<file path="src/rtl/exec_seq_pkg.sv">
// Shared definitions for the execution sequencer: state encoding, debug command codes,
// drain-counter width and an "enable is high in this state" helper.
// Latency: n/a (definitions only). Backpressure: n/a.
package exec_seq_pkg;

    typedef logic [2:0] state_t;

    localparam state_t S_IDLE  = 3'd0;
    localparam state_t S_RUN   = 3'd1;
    localparam state_t S_STEP  = 3'd2;
    localparam state_t S_DRAIN = 3'd3;
    localparam state_t S_DONE  = 3'd4;

    localparam logic [1:0] CMD_NOP  = 2'b00;
    localparam logic [1:0] CMD_RUN  = 2'b01;
    localparam logic [1:0] CMD_STEP = 2'b10;
    localparam logic [1:0] CMD_STOP = 2'b11;

    // Wide enough for the largest legal drain length (31).
    localparam int DRAIN_W = 5;

    function automatic logic is_active(input state_t s);
        return (s == S_RUN) || (s == S_STEP) || (s == S_DRAIN);
    endfunction

endpackage

</file>
<file path="src/rtl/down_counter.sv">
// Loadable down-counter that saturates at zero; `last` is high while the count is 1.
// Latency: load/decrement visible one edge later. Backpressure: none.
// Ports: clock, reset (async active-low), load/load_val, dec, last.
module down_counter #(
    parameter int W = 32
) (
    input  logic         clock,
    input  logic         reset,
    input  logic         load,
    input  logic [W-1:0] load_val,
    input  logic         dec,
    output logic         last
);

    logic [W-1:0] count;

    always_ff @(posedge clock or negedge reset) begin
        if (!reset) begin
            count <= '0;
        end else if (load) begin
            count <= load_val;
        end else if (dec && (count != '0)) begin
            count <= count - W'(1);
        end
    end

    assign last = (count == W'(1));

endmodule

</file>
<file path="src/rtl/exec_sequencer.sv">
// Clock-enable sequencer: runs RUN/STEP/STOP debug commands, drains the pipe after halt.
// Latency: command accepted at edge k -> o_enable from edge k+1; halt -> PIPE_DEPTH drain cycles.
// Backpressure: o_cmd_ready low in STEP and DRAIN; optional breakpoint via EXEC_SEQ_BREAKPOINT_EN.
//
// Ports: clock/reset (async active-low); command side i_cmd_valid/i_cmd/i_step_count/o_cmd_ready;
// pipeline side i_halt; status o_enable/o_busy/o_done/o_halted/o_cycle_count;
// with EXEC_SEQ_BREAKPOINT_EN also i_pc/i_bp_addr/i_bp_valid/o_bp_hit.
module exec_sequencer
    import exec_seq_pkg::*;
#(
    parameter int NBITS      = 32,
    parameter int PIPE_DEPTH = 5
) (
    input  logic             clock,
    input  logic             reset,
    input  logic             i_cmd_valid,
    input  logic [1:0]       i_cmd,
    input  logic [NBITS-1:0] i_step_count,
    input  logic             i_halt,
    output logic             o_cmd_ready,
    output logic             o_enable,
    output logic             o_busy,
    output logic             o_done,
    output logic             o_halted,
    output logic [NBITS-1:0] o_cycle_count
`ifdef EXEC_SEQ_BREAKPOINT_EN
    ,
    input  logic [NBITS-1:0] i_pc,
    input  logic [NBITS-1:0] i_bp_addr,
    input  logic             i_bp_valid,
    output logic             o_bp_hit
`endif
);

    state_t           state, state_nxt;
    logic             enable_q, done_q, halted_q;
    logic [NBITS-1:0] count_q;
    logic             accept;
    logic             step_load, drain_load, done_set, halted_set;
    logic             step_last, drain_last;
`ifdef EXEC_SEQ_BREAKPOINT_EN
    logic             bp_q, bp_set, bp_clr, bp_match;
    assign bp_match = i_bp_valid && (i_pc == i_bp_addr);
`endif

    assign o_cmd_ready = (state != S_STEP) && (state != S_DRAIN);
    assign accept      = i_cmd_valid && o_cmd_ready;

    always_comb begin
        state_nxt  = state;
        step_load  = 1'b0;
        drain_load = 1'b0;
        done_set   = 1'b0;
        halted_set = 1'b0;
`ifdef EXEC_SEQ_BREAKPOINT_EN
        bp_set     = 1'b0;
        bp_clr     = accept;
`endif
        case (state)
            S_IDLE, S_DONE: begin
                if (accept) begin
                    case (i_cmd)
                        // After program end the core must not be clocked again until reset.
                        CMD_RUN: if (!halted_q) state_nxt = S_RUN;
                        CMD_STEP: begin
                            if (!halted_q) begin
                                if (i_step_count == '0) begin
                                    state_nxt = S_DONE;
                                    done_set  = 1'b1;
                                end else begin
                                    state_nxt = S_STEP;
                                    step_load = 1'b1;
                                end
                            end
                        end
                        CMD_STOP: state_nxt = S_IDLE;
                        default: ;
                    endcase
                end
            end
            S_RUN: begin
                // Halt beats everything: in-flight instructions must always drain.
                if (i_halt) begin
                    state_nxt  = S_DRAIN;
                    drain_load = 1'b1;
`ifdef EXEC_SEQ_BREAKPOINT_EN
                end else if (bp_match) begin
                    state_nxt = S_DONE;
                    done_set  = 1'b1;
                    bp_set    = 1'b1;
`endif
                end else if (accept && (i_cmd == CMD_STOP)) begin
                    state_nxt = S_IDLE;
                end
            end
            S_STEP: begin
                if (i_halt) begin
                    state_nxt  = S_DRAIN;
                    drain_load = 1'b1;
                end else if (step_last) begin
                    state_nxt = S_DONE;
                    done_set  = 1'b1;
                end
            end
            S_DRAIN: begin
                if (drain_last) begin
                    state_nxt  = S_DONE;
                    done_set   = 1'b1;
                    halted_set = 1'b1;
                end
            end
            default: state_nxt = S_IDLE;
        endcase
    end

    always_ff @(posedge clock or negedge reset) begin
        if (!reset) begin
            state    <= S_IDLE;
            enable_q <= 1'b0;
            done_q   <= 1'b0;
            halted_q <= 1'b0;
            count_q  <= '0;
        end else begin
            state    <= state_nxt;
            // Registered copy of "next state is active" so the enable leaves a flop, glitch-free.
            enable_q <= is_active(state_nxt);
            done_q   <= done_set;
            halted_q <= halted_q | halted_set;
            if (enable_q) begin
                count_q <= count_q + NBITS'(1);
            end
        end
    end

`ifdef EXEC_SEQ_BREAKPOINT_EN
    always_ff @(posedge clock or negedge reset) begin
        if (!reset) begin
            bp_q <= 1'b0;
        end else if (bp_set) begin
            bp_q <= 1'b1;
        end else if (bp_clr) begin
            bp_q <= 1'b0;
        end
    end
    assign o_bp_hit = bp_q;
`endif

    down_counter #(.W(NBITS)) u_step_cnt (
        .clock    (clock),
        .reset    (reset),
        .load     (step_load),
        .load_val (i_step_count),
        .dec      (state == S_STEP),
        .last     (step_last)
    );

    down_counter #(.W(DRAIN_W)) u_drain_cnt (
        .clock    (clock),
        .reset    (reset),
        .load     (drain_load),
        .load_val (DRAIN_W'(PIPE_DEPTH)),
        .dec      (state == S_DRAIN),
        .last     (drain_last)
    );

    assign o_enable      = enable_q;
    assign o_busy        = enable_q;
    assign o_done        = done_q;
    assign o_halted      = halted_q;
    assign o_cycle_count = count_q;

endmodule

</file>
<file path="config.mk">
export PLATFORM = ihp-sg13g2
export DESIGN_NAME = exec_sequencer
export DESIGN_NICKNAME = d
export VERILOG_FILES = /design/src/rtl/exec_seq_pkg.sv /design/src/rtl/down_counter.sv /design/src/rtl/exec_sequencer.sv
export SDC_FILE = /design/constraint.sdc
export NUM_CORES = 1
export LEC_CHECK = 0
export ABC_AREA = 1
export BUFFER_PORTS_ARGS = -buffer_cell sg13g2_buf_2
export CAP_MARGIN = 40
export CORE_MARGIN = 18
export CORE_UTILIZATION = 40
export CTS_CLUSTER_SIZE = 5
export DETAILED_ROUTE_END_ITERATION = 8
export RECOVER_POWER = 50
export SLEW_MARGIN = 20
export SYNTH_ARGS = -nofsm -noshare
export SYNTH_HDL_FRONTEND = slang
export SYNTH_SLANG_ARGS = --single-unit
</file>
<file path="constraint.sdc">
create_clock -name clock -period 2.25 [get_ports clock]
set_input_delay 0.675 -clock clock [delete_from_list [all_inputs] [get_ports clock]]
set_output_delay 0.675 -clock clock [all_outputs]
set_load 0.01 [all_outputs]
</file>
<file path="ihp-sg13g2_excerpts/config.mk">
# Excerpt of ihp-sg13g2/config.mk
# A value set with ?= is a default, which the design's own settings replace.
export DONT_USE_CELLS += \
sg13g2_lgcp_1 \
sg13g2_sighold \
sg13g2_slgcp_1 \
sg13g2_dfrbp_2
export MIN_ROUTING_LAYER    ?= Metal2
export MAX_ROUTING_LAYER    ?= Metal5
</file>
<file path="ihp-sg13g2_excerpts/tech.lef">
# Excerpt of ihp-sg13g2/lef/sg13g2_tech.lef
LAYER Metal1
  TYPE ROUTING ;
  DIRECTION HORIZONTAL ;
  PITCH 0.42 ;
  WIDTH 0.16 ;
END Metal1
LAYER Metal2
  TYPE ROUTING ;
  DIRECTION VERTICAL ;
  PITCH 0.48 ;
  WIDTH 0.20 ;
END Metal2
LAYER Metal3
  TYPE ROUTING ;
  DIRECTION HORIZONTAL ;
  PITCH 0.42 ;
  WIDTH 0.20 ;
END Metal3
LAYER Metal4
  TYPE ROUTING ;
  DIRECTION VERTICAL ;
  PITCH 0.48 ;
  WIDTH 0.20 ;
END Metal4
LAYER Metal5
  TYPE ROUTING ;
  DIRECTION HORIZONTAL ;
  PITCH 0.42 ;
  WIDTH 0.20 ;
END Metal5
# Excerpt of ihp-sg13g2/lef/sg13g2_stdcell.lef
SITE CoreSite
  CLASS CORE ;
  SIZE 0.48 BY 3.78 ;
END CoreSite
</file>
<file path="ihp-sg13g2_excerpts/setRC.tcl">
# Excerpt of ihp-sg13g2/setRC.tcl
# kohm/um and pF/um, for estimates until the routed wires are extracted.
set_layer_rc -layer Metal2 -resistance 2.53519E-03 -capacitance 1.69121E-04
set_layer_rc -layer Metal3 -resistance 1.54329E-03 -capacitance 1.82832E-04
set_layer_rc -layer Metal4 -resistance 6.31424E-04 -capacitance 1.66454E-04
set_layer_rc -layer Metal5 -resistance 6.84051E-04 -capacitance 8.57431E-05
set_wire_rc -signal -resistance 2.07259E-03 -capacitance 1.73072E-04
set_wire_rc -clock -resistance 2.48603E-03 -capacitance 1.44812E-04
</file>
<file path="ihp-sg13g2_excerpts/cells.lib">
/* Parts of the Liberty data used for synthesis and timing (excerpt, values as in the source). It
   holds, for a selection of cell families, the type with the most total area after synthesis of the
   first run. Some cells of the worst setup path after synthesis of the first run are included. Some
   of that path's arcs have their delay table, with only the index points near the path's slews and
   loads. Further tables are examples, with their first few index points only. Everything else is
   left out. */
/* ihp-sg13g2/lib/sg13g2_stdcell_typ_1p20V_25C.lib */
library (sg13g2_stdcell_typ_1p20V_25C) {
  delay_model : table_lookup;
  capacitive_load_unit (1,pf);
  leakage_power_unit : "1pW";
  time_unit : "1ns";
  voltage_unit : "1V";
  nom_temperature : 25;
  nom_voltage : 1.2;
  operating_conditions (sg13g2_stdcell_typ_1p20V_25C) {
    process : 1;
    temperature : 25;
    voltage : 1.2;
  }
  lu_table_template (TIMING_DELAY_7x7ds1) {
    variable_1 : input_net_transition;
    variable_2 : total_output_net_capacitance;
  }
  power_lut_template (passive_POWER_7x1ds1) {
    variable_1 : input_transition_time;
  }
  cell (sg13g2_a21oi_1) {
    area : 9.072;
    cell_leakage_power : 114.477;
    pin (Y) {
      direction : "output";
      function : "!((A1*A2)+B1)";
    }
    pin (A1) {
      direction : "input";
      capacitance : 0.00301392;
      rise_capacitance : 0.00298592;
      fall_capacitance : 0.00304192;
    }
    pin (A2) {
      direction : "input";
      capacitance : 0.00304949;
      rise_capacitance : 0.00309582;
      fall_capacitance : 0.00300316;
    }
    pin (B1) {
      direction : "input";
      capacitance : 0.00287829;
      rise_capacitance : 0.0029488;
      fall_capacitance : 0.00280779;
    }
  }
  cell (sg13g2_buf_4) {
    area : 14.5152;
    pin (X) {
      direction : "output";
      function : "A";
      timing () {
        related_pin : "A";
        timing_sense : positive_unate;
        timing_type : combinational;
        cell_fall (TIMING_DELAY_7x7ds1) {
          index_1 ("0.0186, 0.0966");
          index_2 ("0.001, 0.0936");
          values ( \
            "0.0624446, 0.126646", \
            "0.0998451, 0.165055" \
          );
        }
      }
    }
    pin (A) {
      direction : "input";
      capacitance : 0.00370215;
      rise_capacitance : 0.0038592;
      fall_capacitance : 0.00354511;
    }
  }
  cell (sg13g2_dfrbpq_1) {
    area : 48.9888;
    cell_leakage_power : 510.516;
    pin (Q) {
      direction : "output";
      function : "IQ";
      timing () {
        related_pin : "CLK";
        timing_sense : non_unate;
        timing_type : rising_edge;
        cell_rise (TIMING_DELAY_7x7ds1) {
          index_1 ("0.0186, 0.0966");
          index_2 ("0.001, 0.0234, 0.039");
          values ( \
            "0.156312, 0.221556, 0.264872", \
            "0.193883, 0.259702, 0.303134" \
          );
        }
      }
    }
    pin (CLK) {
      direction : "input";
      capacitance : 0.00276968;
      rise_capacitance : 0.00296935;
      fall_capacitance : 0.00253673;
      internal_power () {
        rise_power (passive_POWER_7x1ds1) {
          index_1 ("0.0186, 0.0966, 0.174");
          values ( \
            "0.0110468, 0.0106605, 0.0106869" \
          );
        }
      }
    }
    pin (D) {
      direction : "input";
      capacitance : 0.00141962;
      rise_capacitance : 0.00140953;
      fall_capacitance : 0.00142972;
    }
    pin (RESET_B) {
      direction : "input";
      capacitance : 0.00508666;
      rise_capacitance : 0.00509659;
      fall_capacitance : 0.00507838;
    }
    ff (IQ,IQN) {
      clear : "RESET_B'";
      clocked_on : "CLK";
      next_state : "D";
    }
  }
  cell (sg13g2_inv_1) {
    area : 5.4432;
    cell_leakage_power : 63.0032;
    pin (Y) {
      direction : "output";
      function : "!(A)";
    }
    pin (A) {
      direction : "input";
      capacitance : 0.00286745;
      rise_capacitance : 0.0029192;
      fall_capacitance : 0.00281571;
    }
  }
  cell (sg13g2_nand2_1) {
    area : 7.2576;
    pin (Y) {
      direction : "output";
      function : "!(A*B)";
      timing () {
        related_pin : "B";
        timing_sense : negative_unate;
        timing_type : combinational;
        cell_rise (TIMING_DELAY_7x7ds1) {
          index_1 ("0.0186, 0.0966");
          index_2 ("0.001, 0.0234");
          values ( \
            "0.0264791, 0.090237", \
            "0.0522366, 0.133473" \
          );
        }
      }
    }
    pin (A) {
      direction : "input";
      capacitance : 0.00288593;
      rise_capacitance : 0.00292764;
      fall_capacitance : 0.00284422;
    }
    pin (B) {
      direction : "input";
      capacitance : 0.00297812;
      rise_capacitance : 0.00309603;
      fall_capacitance : 0.0028602;
    }
  }
  cell (sg13g2_nand2_2) {
    area : 10.8864;
    pin (Y) {
      direction : "output";
      function : "!(A*B)";
      timing () {
        related_pin : "B";
        timing_sense : negative_unate;
        timing_type : combinational;
        cell_fall (TIMING_DELAY_7x7ds1) {
          index_1 ("0.0186, 0.0966, 0.174, 0.3294");
          index_2 ("0.001, 0.0468, 0.078");
          values ( \
            "0.0335398, 0.133185, 0.199677", \
            "0.0573555, 0.170153, 0.237361", \
            "0.0707263, 0.201703, 0.271956", \
            "0.0874377, 0.253501, 0.332187" \
          );
        }
      }
    }
    pin (A) {
      direction : "input";
      capacitance : 0.00559162;
      rise_capacitance : 0.00568422;
      fall_capacitance : 0.00549903;
    }
    pin (B) {
      direction : "input";
      capacitance : 0.00571313;
      rise_capacitance : 0.00595231;
      fall_capacitance : 0.00547395;
    }
  }
  cell (sg13g2_nand3_1) {
    area : 9.072;
    pin (Y) {
      direction : "output";
      function : "!(A*B*C)";
      timing () {
        related_pin : "A";
        timing_sense : negative_unate;
        timing_type : combinational;
        cell_fall (TIMING_DELAY_7x7ds1) {
          index_1 ("0.0966, 0.174, 0.3294");
          index_2 ("0.001, 0.0234");
          values ( \
            "0.0694206, 0.217081", \
            "0.0856332, 0.252329", \
            "0.108146, 0.311207" \
          );
        }
      }
    }
    pin (A) {
      direction : "input";
      capacitance : 0.00287977;
      rise_capacitance : 0.00291574;
      fall_capacitance : 0.0028438;
    }
    pin (B) {
      direction : "input";
      capacitance : 0.00300949;
      rise_capacitance : 0.00311491;
      fall_capacitance : 0.00290407;
    }
    pin (C) {
      direction : "input";
      capacitance : 0.00297917;
      rise_capacitance : 0.00310025;
      fall_capacitance : 0.00285809;
    }
  }
  cell (sg13g2_nor2_1) {
    area : 7.2576;
    cell_leakage_power : 82.9235;
    pin (Y) {
      direction : "output";
      function : "!(A+B)";
    }
    pin (A) {
      direction : "input";
      capacitance : 0.00304068;
      rise_capacitance : 0.00301218;
      fall_capacitance : 0.00306918;
    }
    pin (B) {
      direction : "input";
      capacitance : 0.00291906;
      rise_capacitance : 0.00299277;
      fall_capacitance : 0.00284534;
    }
  }
  cell (sg13g2_nor3_2) {
    area : 16.3296;
    pin (Y) {
      direction : "output";
      function : "!(A+B+C)";
      timing () {
        related_pin : "C";
        timing_sense : negative_unate;
        timing_type : combinational;
        cell_rise (TIMING_DELAY_7x7ds1) {
          index_1 ("0.0186, 0.0966, 0.174, 0.3294, 0.6408");
          index_2 ("0.001, 0.0468");
          values ( \
            "0.0462979, 0.253526", \
            "0.0695274, 0.282839", \
            "0.0837911, 0.313448", \
            "0.103388, 0.372808", \
            "0.131708, 0.469908" \
          );
        }
      }
    }
    pin (A) {
      direction : "input";
      capacitance : 0.00575969;
      rise_capacitance : 0.00569391;
      fall_capacitance : 0.00582547;
    }
    pin (B) {
      direction : "input";
      capacitance : 0.0057518;
      rise_capacitance : 0.00575015;
      fall_capacitance : 0.00575344;
    }
    pin (C) {
      direction : "input";
      capacitance : 0.00557185;
      rise_capacitance : 0.00574315;
      fall_capacitance : 0.00540054;
    }
  }
}
</file>
* Word-level counts from Yosys, hierarchy flattened *
Cells that the tools add are included.
Widths: inputs -> output; s select.

cells by class
  $add $sub $neg = 3
  bitwise logic cells = 1
  magnitude comparators = 0
  divide/modulo/power cells = 0
  $mul = 0
  reductions and logical operators = 15
  equal/unequal tests = 14
  muxes and demuxes = 31
  shift operators = 0

operator list
  operator               count
  $mux 32                2
  $add 32x1->32 const B  1
  $eq 32x1->1 const B    1
  $logic_not 32->1       1
  $reduce_bool 32->1     1
  $sub 32x1->32 const B  1
  $mux 3                 9
  $mux 1                 15
  $eq 3x2->1 const B     4
  $pmux 3 s4             1
  $mux 5                 2
  $pmux 3 s3             1
  $eq 3x1->1 const B     2
  $ne 3x2->1 const B     2
  $eq 5x1->1 const B     1
  $logic_and 1x1->1      5
  $reduce_bool 5->1      1
  $sub 5x1->5 const B    1
  $eq 2x2->1 const B     2
  $reduce_bool 2->1      2
  $reduce_or 2->1        2
  $eq 3x3->1 const B     1
  $logic_not 3->1        1
  $pmux 1 s3             1
  3 further kinds        4

word-level totals
  word-level logic and storage cells = 71
  latch bits = 0
  bits in registers = 75
  memories kept = 0
  memory bits (read-only) = 0
  input port bits = 38
  memory bits (writable) = 0

* Longest topological paths before layout *
Gate-level depths: netlist of the first run.

  depth after elaboration = 10
  depth in mapped cells = 18
  mapped depth without buffers = 17

* Cells and area by module *
Synthesis of the first run repeated with hierarchy kept, for this count alone.

second synthesis, totals
  cells, all modules = 559
  area total of the unflattened synthesis = 7899.7 um^2

modules (own cells, without submodules)
  module                       seq. area each (um^2)  cells each  area each (um^2)  times used
  down_counter at u_step_cnt   1567.6                 320         3984.3            1
  exec_sequencer               1861.6                 193         3318.4            1
  down_counter at u_drain_cnt  244.9                  46          596.9             1

* Least setup slack after synthesis of the first run *
No wires, ideal clock.

  kind = register to register
  start point = register enable_q (netlist: o_busy)
  end point = register count_q[23] (netlist: o_cycle_count[23])
  cell stages (with the launch flop) = 14
  period minus slack after synthesis = 1.922 ns
  arrival = 1.803 ns
  library setup time = 0.119 ns
  setup slack = 0.328 ns
  cells stage by stage = dfrbpq_1 > nand2_2 > nor3_2 > nand4_1 > nor3_2 > nand4_1 > buf_4 > nor3_2 > nand3_1 > nor3_2 > nand3_1 > nor3_2 > nand3_1 > nand2_1

RTL lines
  element                   RTL line               RTL
  start: declaration        exec_sequencer.sv:36   logic enable_q, done_q, halted_q;
  start signal: assignment  exec_sequencer.sv:126  enable_q <= is_active(state_nxt);
  end signal: assignment    exec_sequencer.sv:130  count_q <= count_q + NBITS'(1);
  end: declaration          exec_sequencer.sv:37   logic [NBITS-1:0] count_q;

* Worst setup path after layout of the first run *
  start point = register count_q[2] (netlist: o_cycle_count[2])
  end point = register count_q[22] (netlist: o_cycle_count[22])

on the way
  cells in the longest elaborated chain, start to end = 1

RTL lines
  element        RTL line
  $add 32x1->32  exec_sequencer.sv:130

Every way passes these cells.
A chain may end at the register's enable or synchronous reset.

* Cells and area after synthesis of the first run, for the excerpt's cell types *
cells by type
  cell type         count  area of all instances (um^2)
  dfrbpq_1          75     3674.2
  nor2_1            53     384.7
  a21oi_1           41     372.0
  inv_1             65     353.8
  nand2_1           42     304.8
  nand3_1           15     136.1
  nor3_2            5      81.6
  nand2_2           2      21.8
  buf_4             1      14.5
  other types (18)  152    1667.3
  all cells         451    7010.7

* Cell delays on the worst setup path before layout of the first run *
No wires, ideal clock.

start of the path
  kind = register to register
  launch clock arrival = 0.0000 ns

arc by arc
  cell type  timing arc  edge in and out  input slew (ns)  fanout  load capacitance (pF)  cell delay (ns)  arrival at the output (ns)
  dfrbpq_1   CLK to Q    rise to rise     0.0000           6       0.0291                 0.2284           0.2284
  nand2_2    B to Y      rise to fall     0.1261           2       0.0105                 0.0872           0.3156
  nor3_2     C to Y      fall to rise     0.0597           3       0.0107                 0.1030           0.4185
  nand4_1    A to Y      rise to fall     0.1076           3       0.0133                 0.1892           0.6077
  nor3_2     C to Y      fall to rise     0.1858           2       0.0080                 0.1209           0.7286
  nand4_1    A to Y      rise to fall     0.1100           1       0.0036                 0.1079           0.8365
  buf_4      A to X      fall to fall     0.0901           5       0.0187                 0.1092           0.9457
  nor3_2     C to Y      fall to rise     0.0315           4       0.0136                 0.1073           1.0530
  nand3_1    A to Y      rise to fall     0.1251           3       0.0136                 0.1626           1.2156
  nor3_2     C to Y      fall to rise     0.1461           4       0.0141                 0.1427           1.3583
  nand3_1    A to Y      rise to fall     0.1392           4       0.0156                 0.1810           1.5393
  nor3_2     C to Y      fall to rise     0.1625           3       0.0111                 0.1320           1.6713
  nand3_1    A to Y      rise to fall     0.1245           1       0.0029                 0.0881           1.7594
  nand2_1    B to Y      fall to rise     0.0668           1       0.0014                 0.0438           1.8032

at the end point
  arrival = 1.8032 ns
  required time = 2.1313 ns
  setup slack = 0.3281 ns

==> flow_summary.ini, run 1 <==
[synth]
synth_flop_cell = dfrbpq_1
ys_types = 27
synthCells = 451
synth_top_area_share_pct = 52.41
synth_seq_area_share_pct = 52.41
yosys.area.top_type = dfrbpq_1
yosys-top-cells-area = dfrbpq_1, nor2_1, a21oi_1
synth.ff_latch_count = 75
syn_avg_cell_area_um2 = 15.55
synth_nets = 489
ys_warn_count = 1
synthesis.area_um2 = 7011

[global_route]
antenna_found_initial = 0
grt_pass1_vias = 3527
grt_usage_pct = 6.817
grt_pass1_wl_mm = 22.09
grt_max_degree = 17
grt_overflow = 0

[drt]
routed_via_density = 5.991
routedWlPerCell_um = 23.95
drtAntennaViolNets = 0
via_count = 3457
firstDrtPassIters = 4
drt_wl_total_mm = 13.82
drt_iter0_markers = 132
drc = 0

[timing]
fin_skew_ns = 0.009090
fin_ws_ns = 0.2298
period_share_pct = 89.79
max_freq_mhz = 495.0
hold_viol = 0
final-max-slew-violation-count = 0
finalCriticalPeriod_ns = 2.020
worst_pin_slew_ns = 0.3107
drv_fanout = 1
max-slew-margin-rel_pct = 87.61
tns_ns = 0
setup_viol = 0

[placed_design]
placed_cells = 551
hpwl_mm = 11.04
gp_congestion = 0.5069
pre_cts_slack_ns = 0.1975
io_buffer_count = 74
place_area_um2 = 7902

[die]
dieArea_um2 = 28360
start_util_pct = 41.33
die_width_um = 168.4
coreArea_um2 = 16960
rows = 34
die_h_um = 168.4
taps = 0
ios = 75

[layout]
layout-drive-gt1-share_pct = 17.85
antenna_cells = 0
finalNetCount = 612
regArea_um2 = 3674
multiInputGateArea_um2 = 2890
design_area_um2 = 8344
fin_cells = 577
fillCellCount = 1008
final_common_cell = buf_2
syn_to_final_growth_pct = 19.02
utilization_pct = 49.19
final_cell_mix = buf_2, dfrbpq_1, inv_1

[worst_setup_path]
cpMostUsedCell = nor3_2
required_ns = 2.45
cp_num_buf_inv = 1
r2r_start = o_cycle_count[2]
slowest_delay_ns = 0.22
crit_arrival_ns = 2.22
crit_slowest_cell = dfrbpq_1
crit_chain = inv_1 -> nor3_2 -> nand4_1 -> nor3_2 -> nand4_1 -> nor3_2 -> nand3_1 -> nor3_2 -> nand3_1 -> nor3_2 -> xor2_1
rrSetupSlack_ns = 0.23
crit_family = simple AND/OR/NAND/NOR gates
crit_type = reg2reg
endpoint_kind = flop
start_kind = flop
crit_fanout = 4
critical_path.startpoint = o_cycle_count[2]

[min_path]
hp-start = o_cycle_count[31]
hp-class = reg2reg

[clock_tree]
cts_max_level = 4
clockRootBuffer = buf_4
clock_sink_count = 75
clock_latency_ns = 0.33
cts_made_buffers = 17
clock_path_buffers = 2
cts_tree = done
path_clk_slew_ns = 0.03
cts_hold_buf = 0

[power]
peakVddDrop_v = 0.008152
p_leak_nw = 579.3
power.density_nw_per_um2 = 486.1

[run_status]
status = finished with violations
failed_checks = fanout limit

[run]
drv_cap = 0
## cells by family (layout without fill, tap and decap cells)
group / after synthesis / in the layout / synth area share, %
AND/OR/NAND/NOR: 180 / 180 / 22.28
AO/OA/AOI/OAI: 89 / 89 / 12.52
flip-flops: 75 / 75 / 52.41
buffers and inverters: 76 / 202 / 6.367
XOR/XNOR: 31 / 31 / 6.418
## synthesized netlist by cell type, types with 3 or more instances
cell	instances
a21oi_1	41
a221oi_1	11
a22oi_1	4
buf_1	7
buf_2	3
dfrbpq_1	75
inv_1	65
nand2_1	42
nand2b_1	9
nand3_1	15
nand4_1	13
nor2_1	53
nor2b_1	11
nor3_1	9
nor3_2	5
nor4_1	15
o21ai_1	32
xnor2_1	20
xor2_1	11
## through the flow
step | power, mW | hold WS [ns]
CTS | 4.080 | 0.2831
detailed placement | 3.177 | 0.2691
global placement | 3.147 | 0.2663
global route | 4.266 | 0.2935
floorplan | 2.843 | 0.2687
finish | 4.056 | 0.2782
## worst paths after layout
| path | to | depth (start not counted) |
|---|---|---|
| max | o_cycle_count[22] | 11 |
| min | o_cycle_count[31] | 1 |
| max reg2reg | o_cycle_count[22] | 11 |
| min reg2reg | o_cycle_count[31] | 1 |
| max in group asynchronous | u_step_cnt.count[13] | 3 |
| min in group asynchronous | u_step_cnt.count[16] | 1 |
## layout make-up
class | instances | share of cell area (%)
Clock buffer | 17 | 4.697
Timing Repair Buffer | 115 | 12.07
Multi-Input combinational cell | 300 | 34.64
Clock inverter | 5 | 0.3262
Sequential cell | 75 | 44.03
Inverter | 65 | 4.240
## timing repair
| item | CTS | global route |
|---|---|---|
| hold endpoints to repair | 0 | 0 |
| resized for setup | 0 | 0 |
| setup buffers | 0 | 4 |
| setup endpoints to repair | 0 | 2 |
## state kept, by name, summed over array words and instances, names as in the netlist
| signal | count |
|---|---|
| state | 3 |
| o_busy | 1 |
| o_cycle_count | 32 |
| u_step_cnt.count | 32 |
| o_done | 1 |
| u_drain_cnt.count | 5 |
| o_halted | 1 |
## worst register-to-register path, stage delays in order, from the launching register on
cell and delay [ns]:
dfrbpq_1 0.22, inv_1 0.05, nor3_2 0.13, nand4_1 0.21
nor3_2 0.14, nand4_1 0.19, nor3_2 0.12, nand3_1 0.16
nor3_2 0.16, nand3_1 0.22, nor3_2 0.15, xor2_1 0.13
## routing by layer
layer / GRT usage [%] / wire length (µm)
Metal2: 16.81 / 7203
Metal3: 11.01 / 6301
Metal4: 0.1288 / 312
Metal5: 0 / 0
## power breakdown
group / internal (mW) / switching [mW]
combinational: 0.329 / 0.481
clock: 0.542 / 0.355
sequential: 2.20 / 0.145
total: 3.07 / 0.981
Note: power is estimated with default switching activity, not from simulation.
==> inputs of run 2 (changes only) <==
--- a/config.mk
+++ b/config.mk
@@ -6,12 +6,14 @@
 export NUM_CORES = 1
 export LEC_CHECK = 0
 export ABC_AREA = 1
+export ABC_CLOCK_PERIOD_IN_PS = 2250
 export BUFFER_PORTS_ARGS = -buffer_cell sg13g2_buf_2
 export CAP_MARGIN = 40
 export CORE_MARGIN = 18
 export CORE_UTILIZATION = 40
 export CTS_CLUSTER_SIZE = 5
 export DETAILED_ROUTE_END_ITERATION = 8
+export GPL_TIMING_DRIVEN = 0
 export RECOVER_POWER = 50
 export SLEW_MARGIN = 20
 export SYNTH_ARGS = -nofsm -noshare
==> flow_summary.ini, run 2 (synthesis results as in run 1) <==
[timing]
setup_viol = 0
worst_pin_slew_ns = 0.2980
finalCriticalPeriod_ns = 2.119
hold_ws_ns = 0.2721
max-slew-margin-rel_pct = 88.12
final-max-slew-violation-count = 0
period_share_pct = 94.17
max_freq_mhz = 471.9
drv_fanout = 1
hold_viol = 0
rsz0062_at_grt = false
fin_skew_ns = 0.005399
tns_ns = 0

[power]
peakVddDrop_v = 0.003958
p_leak_nw = 575.6
power.density_nw_per_um2 = 487.8

[clock_tree]
clock_sink_count = 75
cts_hold_buf = 0
cts_tree = done
clock_path_buffers = 2
clockRootBuffer = buf_4
path_clk_slew_ns = 0.03
clock_latency_ns = 0.33
cts_made_buffers = 17
cts_max_level = 4

[global_route]
antenna_found_initial = 0
grt_pass1_vias = 3620
grt_usage_pct = 7.045
grt_pass1_wl_mm = 22.85
grt_max_degree = 17
grt_overflow = 0

[layout]
fillCellCount = 1004
regArea_um2 = 3674
design_area_um2 = 8355
final_cell_mix = dfrbpq_1, inv_1, buf_2
multiInputGateArea_um2 = 2918
finalNetCount = 612
final_common_cell = dfrbpq_1
utilization_pct = 49.25
layout-drive-gt1-share_pct = 17.85
antenna_cells = 0
fin_cells = 577
syn_to_final_growth_pct = 19.18

[placed_design]
hpwl_mm = 11.09
placed_cells = 547
io_buffer_count = 74
place_area_um2 = 7842
gp_congestion = 0.4975

[worst_setup_path]
required_ns = 2.47
crit_type = in2reg
crit_fanout = 8
start_kind = primary input
endpoint_kind = flop
crit_arrival_ns = 2.34

[run_status]
failed_checks = fanout limit
status = finished with violations

[drt]
routedWlPerCell_um = 24.51
drt_iter0_markers = 143
drt_wl_total_mm = 14.14
drc = 0
routed_via_density = 6.031
via_count = 3480
firstDrtPassIters = 4
drtAntennaViolNets = 0

[die]
die_width_um = 168.4
die_h_um = 168.4
ios = 75
start_util_pct = 41.33
coreArea_um2 = 16960
rows = 34
taps = 0
dieArea_um2 = 28360

[min_path]
hp-class = reg2reg

[run]
drv_cap = 0
## run 2: per-stage QoR
step | total power [mW] | worst slack (ns)
6_report | 4.076 | 0.1311
3_3_place_gp | 3.111 | -0.1148
4_1_cts | 4.085 | 0.01835
2_1_floorplan | 2.843 | 0.3281
5_1_grt | 4.294 | 0.01684
3_5_place_dp | 3.162 | -0.2619
## run 2: power breakdown
group	internal (mW)	total [mW]	switching [mW]
Sequential	2.20	2.37	0.162
Clock	0.542	0.911	0.368
Combinational	0.333	0.799	0.466
Total	3.08	4.08	0.996
## run 2: path summary, 6_finish.rpt
kind	startpoint	slack, ns	depth (start not counted)	endpoint
min in group asynchronous	reset	0.79	3	u_drain_cnt.count[4]
hold / removal	o_cycle_count[31]	0.27	1	o_cycle_count[31]
setup / recovery	i_step_count[8]	0.13	13	u_step_cnt.count[22]
max in group asynchronous	reset	0.91	5	u_drain_cnt.count[0]
setup reg to reg	u_step_cnt.count[2]	0.21	19	u_step_cnt.count[18]
hold reg to reg	o_cycle_count[31]	0.27	1	o_cycle_count[31]
## run 2: cell type report
cell class / instances / share of cell area, %
sequential: 75 / 43.97
multi-input combinational: 300 / 34.92
timing repair buffer: 104 / 10.73
clock buffer: 17 / 4.691
inverter: 65 / 4.256
buffer: 11 / 1.107
clock inverter: 5 / 0.3257
## run 2: routing by layer
layer   GRT usage, %  wire, µm  part of all wire, %  up-vias
Metal5             0        34                 0.24        -
Metal1             -         -                    -     1813
Metal3         11.27      6330                   45       90
Metal2         17.65      7352                   52     1572
Metal4             0       424                  3.0        5
## run 2: repair_timing
action | 4_1_cts | 5_1_grt
resized for setup | 4 | 8
pin swaps | 1 | 5
endpoints found under the setup margin | 24 | 29
setup buffers | 1 | 7
## run 2: critical path: stages
cell     delay (ns)
buf_2          0.06
nor4_1         0.20
nand4_1        0.15
buf_2          0.12
nor2_1         0.06
nor2_1         0.04
buf_1          0.15
inv_1          0.08
buf_1          0.18
buf_1          0.15
buf_1          0.20
a21oi_1        0.13
a21o_1         0.12
==> inputs of run 3 (changes only) <==
--- a/config.mk
+++ b/config.mk
@@ -10,10 +10,11 @@
 export BUFFER_PORTS_ARGS = -buffer_cell sg13g2_buf_2
 export CAP_MARGIN = 40
 export CORE_MARGIN = 18
-export CORE_UTILIZATION = 40
+export CORE_UTILIZATION = 30
 export CTS_CLUSTER_SIZE = 5
 export DETAILED_ROUTE_END_ITERATION = 8
 export GPL_TIMING_DRIVEN = 0
+export PLACE_DENSITY = 0.53
 export RECOVER_POWER = 50
 export SLEW_MARGIN = 20
 export SYNTH_ARGS = -nofsm -noshare
==> flow_summary.ini, run 3 (synthesis results as in run 1) <==
[layout]
final_cell_mix = buf_2, dfrbpq_1, inv_1
multiInputGateArea_um2 = 2914
final_common_cell = buf_2
finalNetCount = 630
syn_to_final_growth_pct = 26.40
regArea_um2 = 3681
layout-drive-gt1-share_pct = 19.66
design_area_um2 = 8862
antenna_cells = 0
fillCellCount = 1478

[worst_setup_path]
crit_chain = nand2_2 -> nor3_2 -> nand4_1 -> buf_1 -> buf_1 -> buf_1 -> buf_1 -> buf_1 -> buf_1 -> buf_1 -> buf_1 -> buf_1 -> buf_1 -> buf_1 -> buf_1 -> buf_1 -> buf_1 -> buf_1 -> inv_1 -> nand2_1 -> nor3_1 -> a21oi_1 -> nor2b_1
crit_fanout = 6
crit_type = reg2reg
endpoint_kind = flop
slowest_delay_ns = 0.23
required_ns = 2.42
crit_family = buffers and inverters
cp_num_buf_inv = 16
cpMostUsedCell = buf_1
crit_slowest_cell = dfrbpq_2
start_kind = flop
crit_arrival_ns = 2.35

[timing]
final-max-slew-violation-count = 0
worst_pin_slew_ns = 0.3372
hold_viol = 0
max_freq_mhz = 458.6
drv_fanout = 1
finalCriticalPeriod_ns = 2.180
max-slew-margin-rel_pct = 86.55
period_share_pct = 96.90
rsz0062_at_grt = true
setup_viol = 0
hold_ws_ns = 0.2863
fin_skew_ns = 0.007483

[power]
power.density_nw_per_um2 = 532.1
peakVddDrop_v = 0.005286
p_leak_nw = 928.5

[drt]
drc = 0
drtAntennaViolNets = 0
drt_wl_total_mm = 15.11
routedWlPerCell_um = 25.39
drt_iter0_markers = 184
routed_via_density = 5.904
firstDrtPassIters = 4
wl_metal4_um = 372
via_count = 3513
route.top_layer_used = Metal4
metal3_length_mm = 7.025
drt-metal2-wl_mm = 7.708

[die]
rows = 40
die_h_um = 188.9
taps = 0
die_width_um = 188.9
dieArea_um2 = 35670
ios = 75
coreArea_um2 = 23010
start_util_pct = 30.47

[clock_tree]
cts_max_level = 4
clockRootBuffer = buf_8
clock_path_buffers = 2
cts_made_buffers = 17
path_clk_slew_ns = 0.03
clock_latency_ns = 0.29
clock_sink_count = 75
cts_tree = done

[global_route]
antenna_found_initial = 0
grt_pass1_wl_mm = 23.49
grt_overflow = 0
grt_pass1_vias = 3585
grt_usage_pct = 5.759
grt_max_degree = 17

[min_path]
hp-class = reg2reg

[placed_design]
place_area_um2 = 7842
gp_congestion = 0.5234
io_buffer_count = 74
hpwl_mm = 11.57

[run]
drv_cap = 0

[run_status]
status = finished with violations
failed_checks = fanout limit
run 3: cell types whose count changed in the layout (fill, tap and decap cells not counted), moves of 2 or more:
cell	delta
buf_1	+7
buf_16	+16
buf_2	+12
buf_4	-2
buf_8	-15
dfrbpq_1	-4
dfrbpq_2	+4
run 3: worst paths after layout:
kind	startpoint	endpoint	slack, ns	depth (start not counted)
max	o_busy	o_cycle_count[10]	0.07	23
min	o_cycle_count[26]	o_cycle_count[26]	0.29	1
max reg2reg	o_busy	o_cycle_count[10]	0.07	23
min reg2reg	o_cycle_count[26]	o_cycle_count[26]	0.29	1
max in group asynchronous	reset	o_cycle_count[24]	0.80	5
min in group asynchronous	reset	o_cycle_count[31]	0.89	3
run 3: final cells by class:
class / instances / area share [%]
Buffer: 11 / 1.044
Multi-Input combinational cell: 300 / 32.88
Timing Repair Buffer: 122 / 11.75
Clock buffer: 17 / 8.456
Inverter: 65 / 4.013
Clock inverter: 5 / 0.3071
Sequential cell: 75 / 41.54
run 3: layer usage:
layer   global-route usage, %  vias up
Metal5                      0        -
Metal4                0.09993        0
Metal3                  9.651       45
Metal2                  13.74     1599
Metal1                      -     1869
run 3: metrics by stage:
| step | instances | total power, mW | setup TNS (ns) | utilization [%] | worst slack (ns) |
|---|---|---|---|---|---|
| after detailed placement | 547 | 3.174 | -7.836 | 34.09 | -0.3387 |
| after floorplan | 451 | 2.843 | 0 | - | 0.3281 |
| final | 595 | 4.715 | 0 | 38.52 | 0.06966 |
| after global placement | 525 | 3.131 | -2.575 | 33.39 | -0.1998 |
| after CTS | 571 | 4.725 | 0 | 37.63 | 0.005056 |
| after global routing | 595 | 4.937 | -0.2483 | 38.52 | -0.1105 |
run 3: repair_timing:
action | CTS | global route
resized for setup | 6 | 10
setup endpoints to repair | 23 | 33
hold buffers | 0 | 0
pin swaps | 2 | 7
setup buffers | 2 | 24
run 3: power breakdown:
| group | total, mW | switching (mW) | internal, mW |
|---|---|---|---|
| Sequential | 2.38 | 0.168 | 2.21 |
| Clock | 1.53 | 0.455 | 1.07 |
| Combinational | 0.809 | 0.472 | 0.337 |
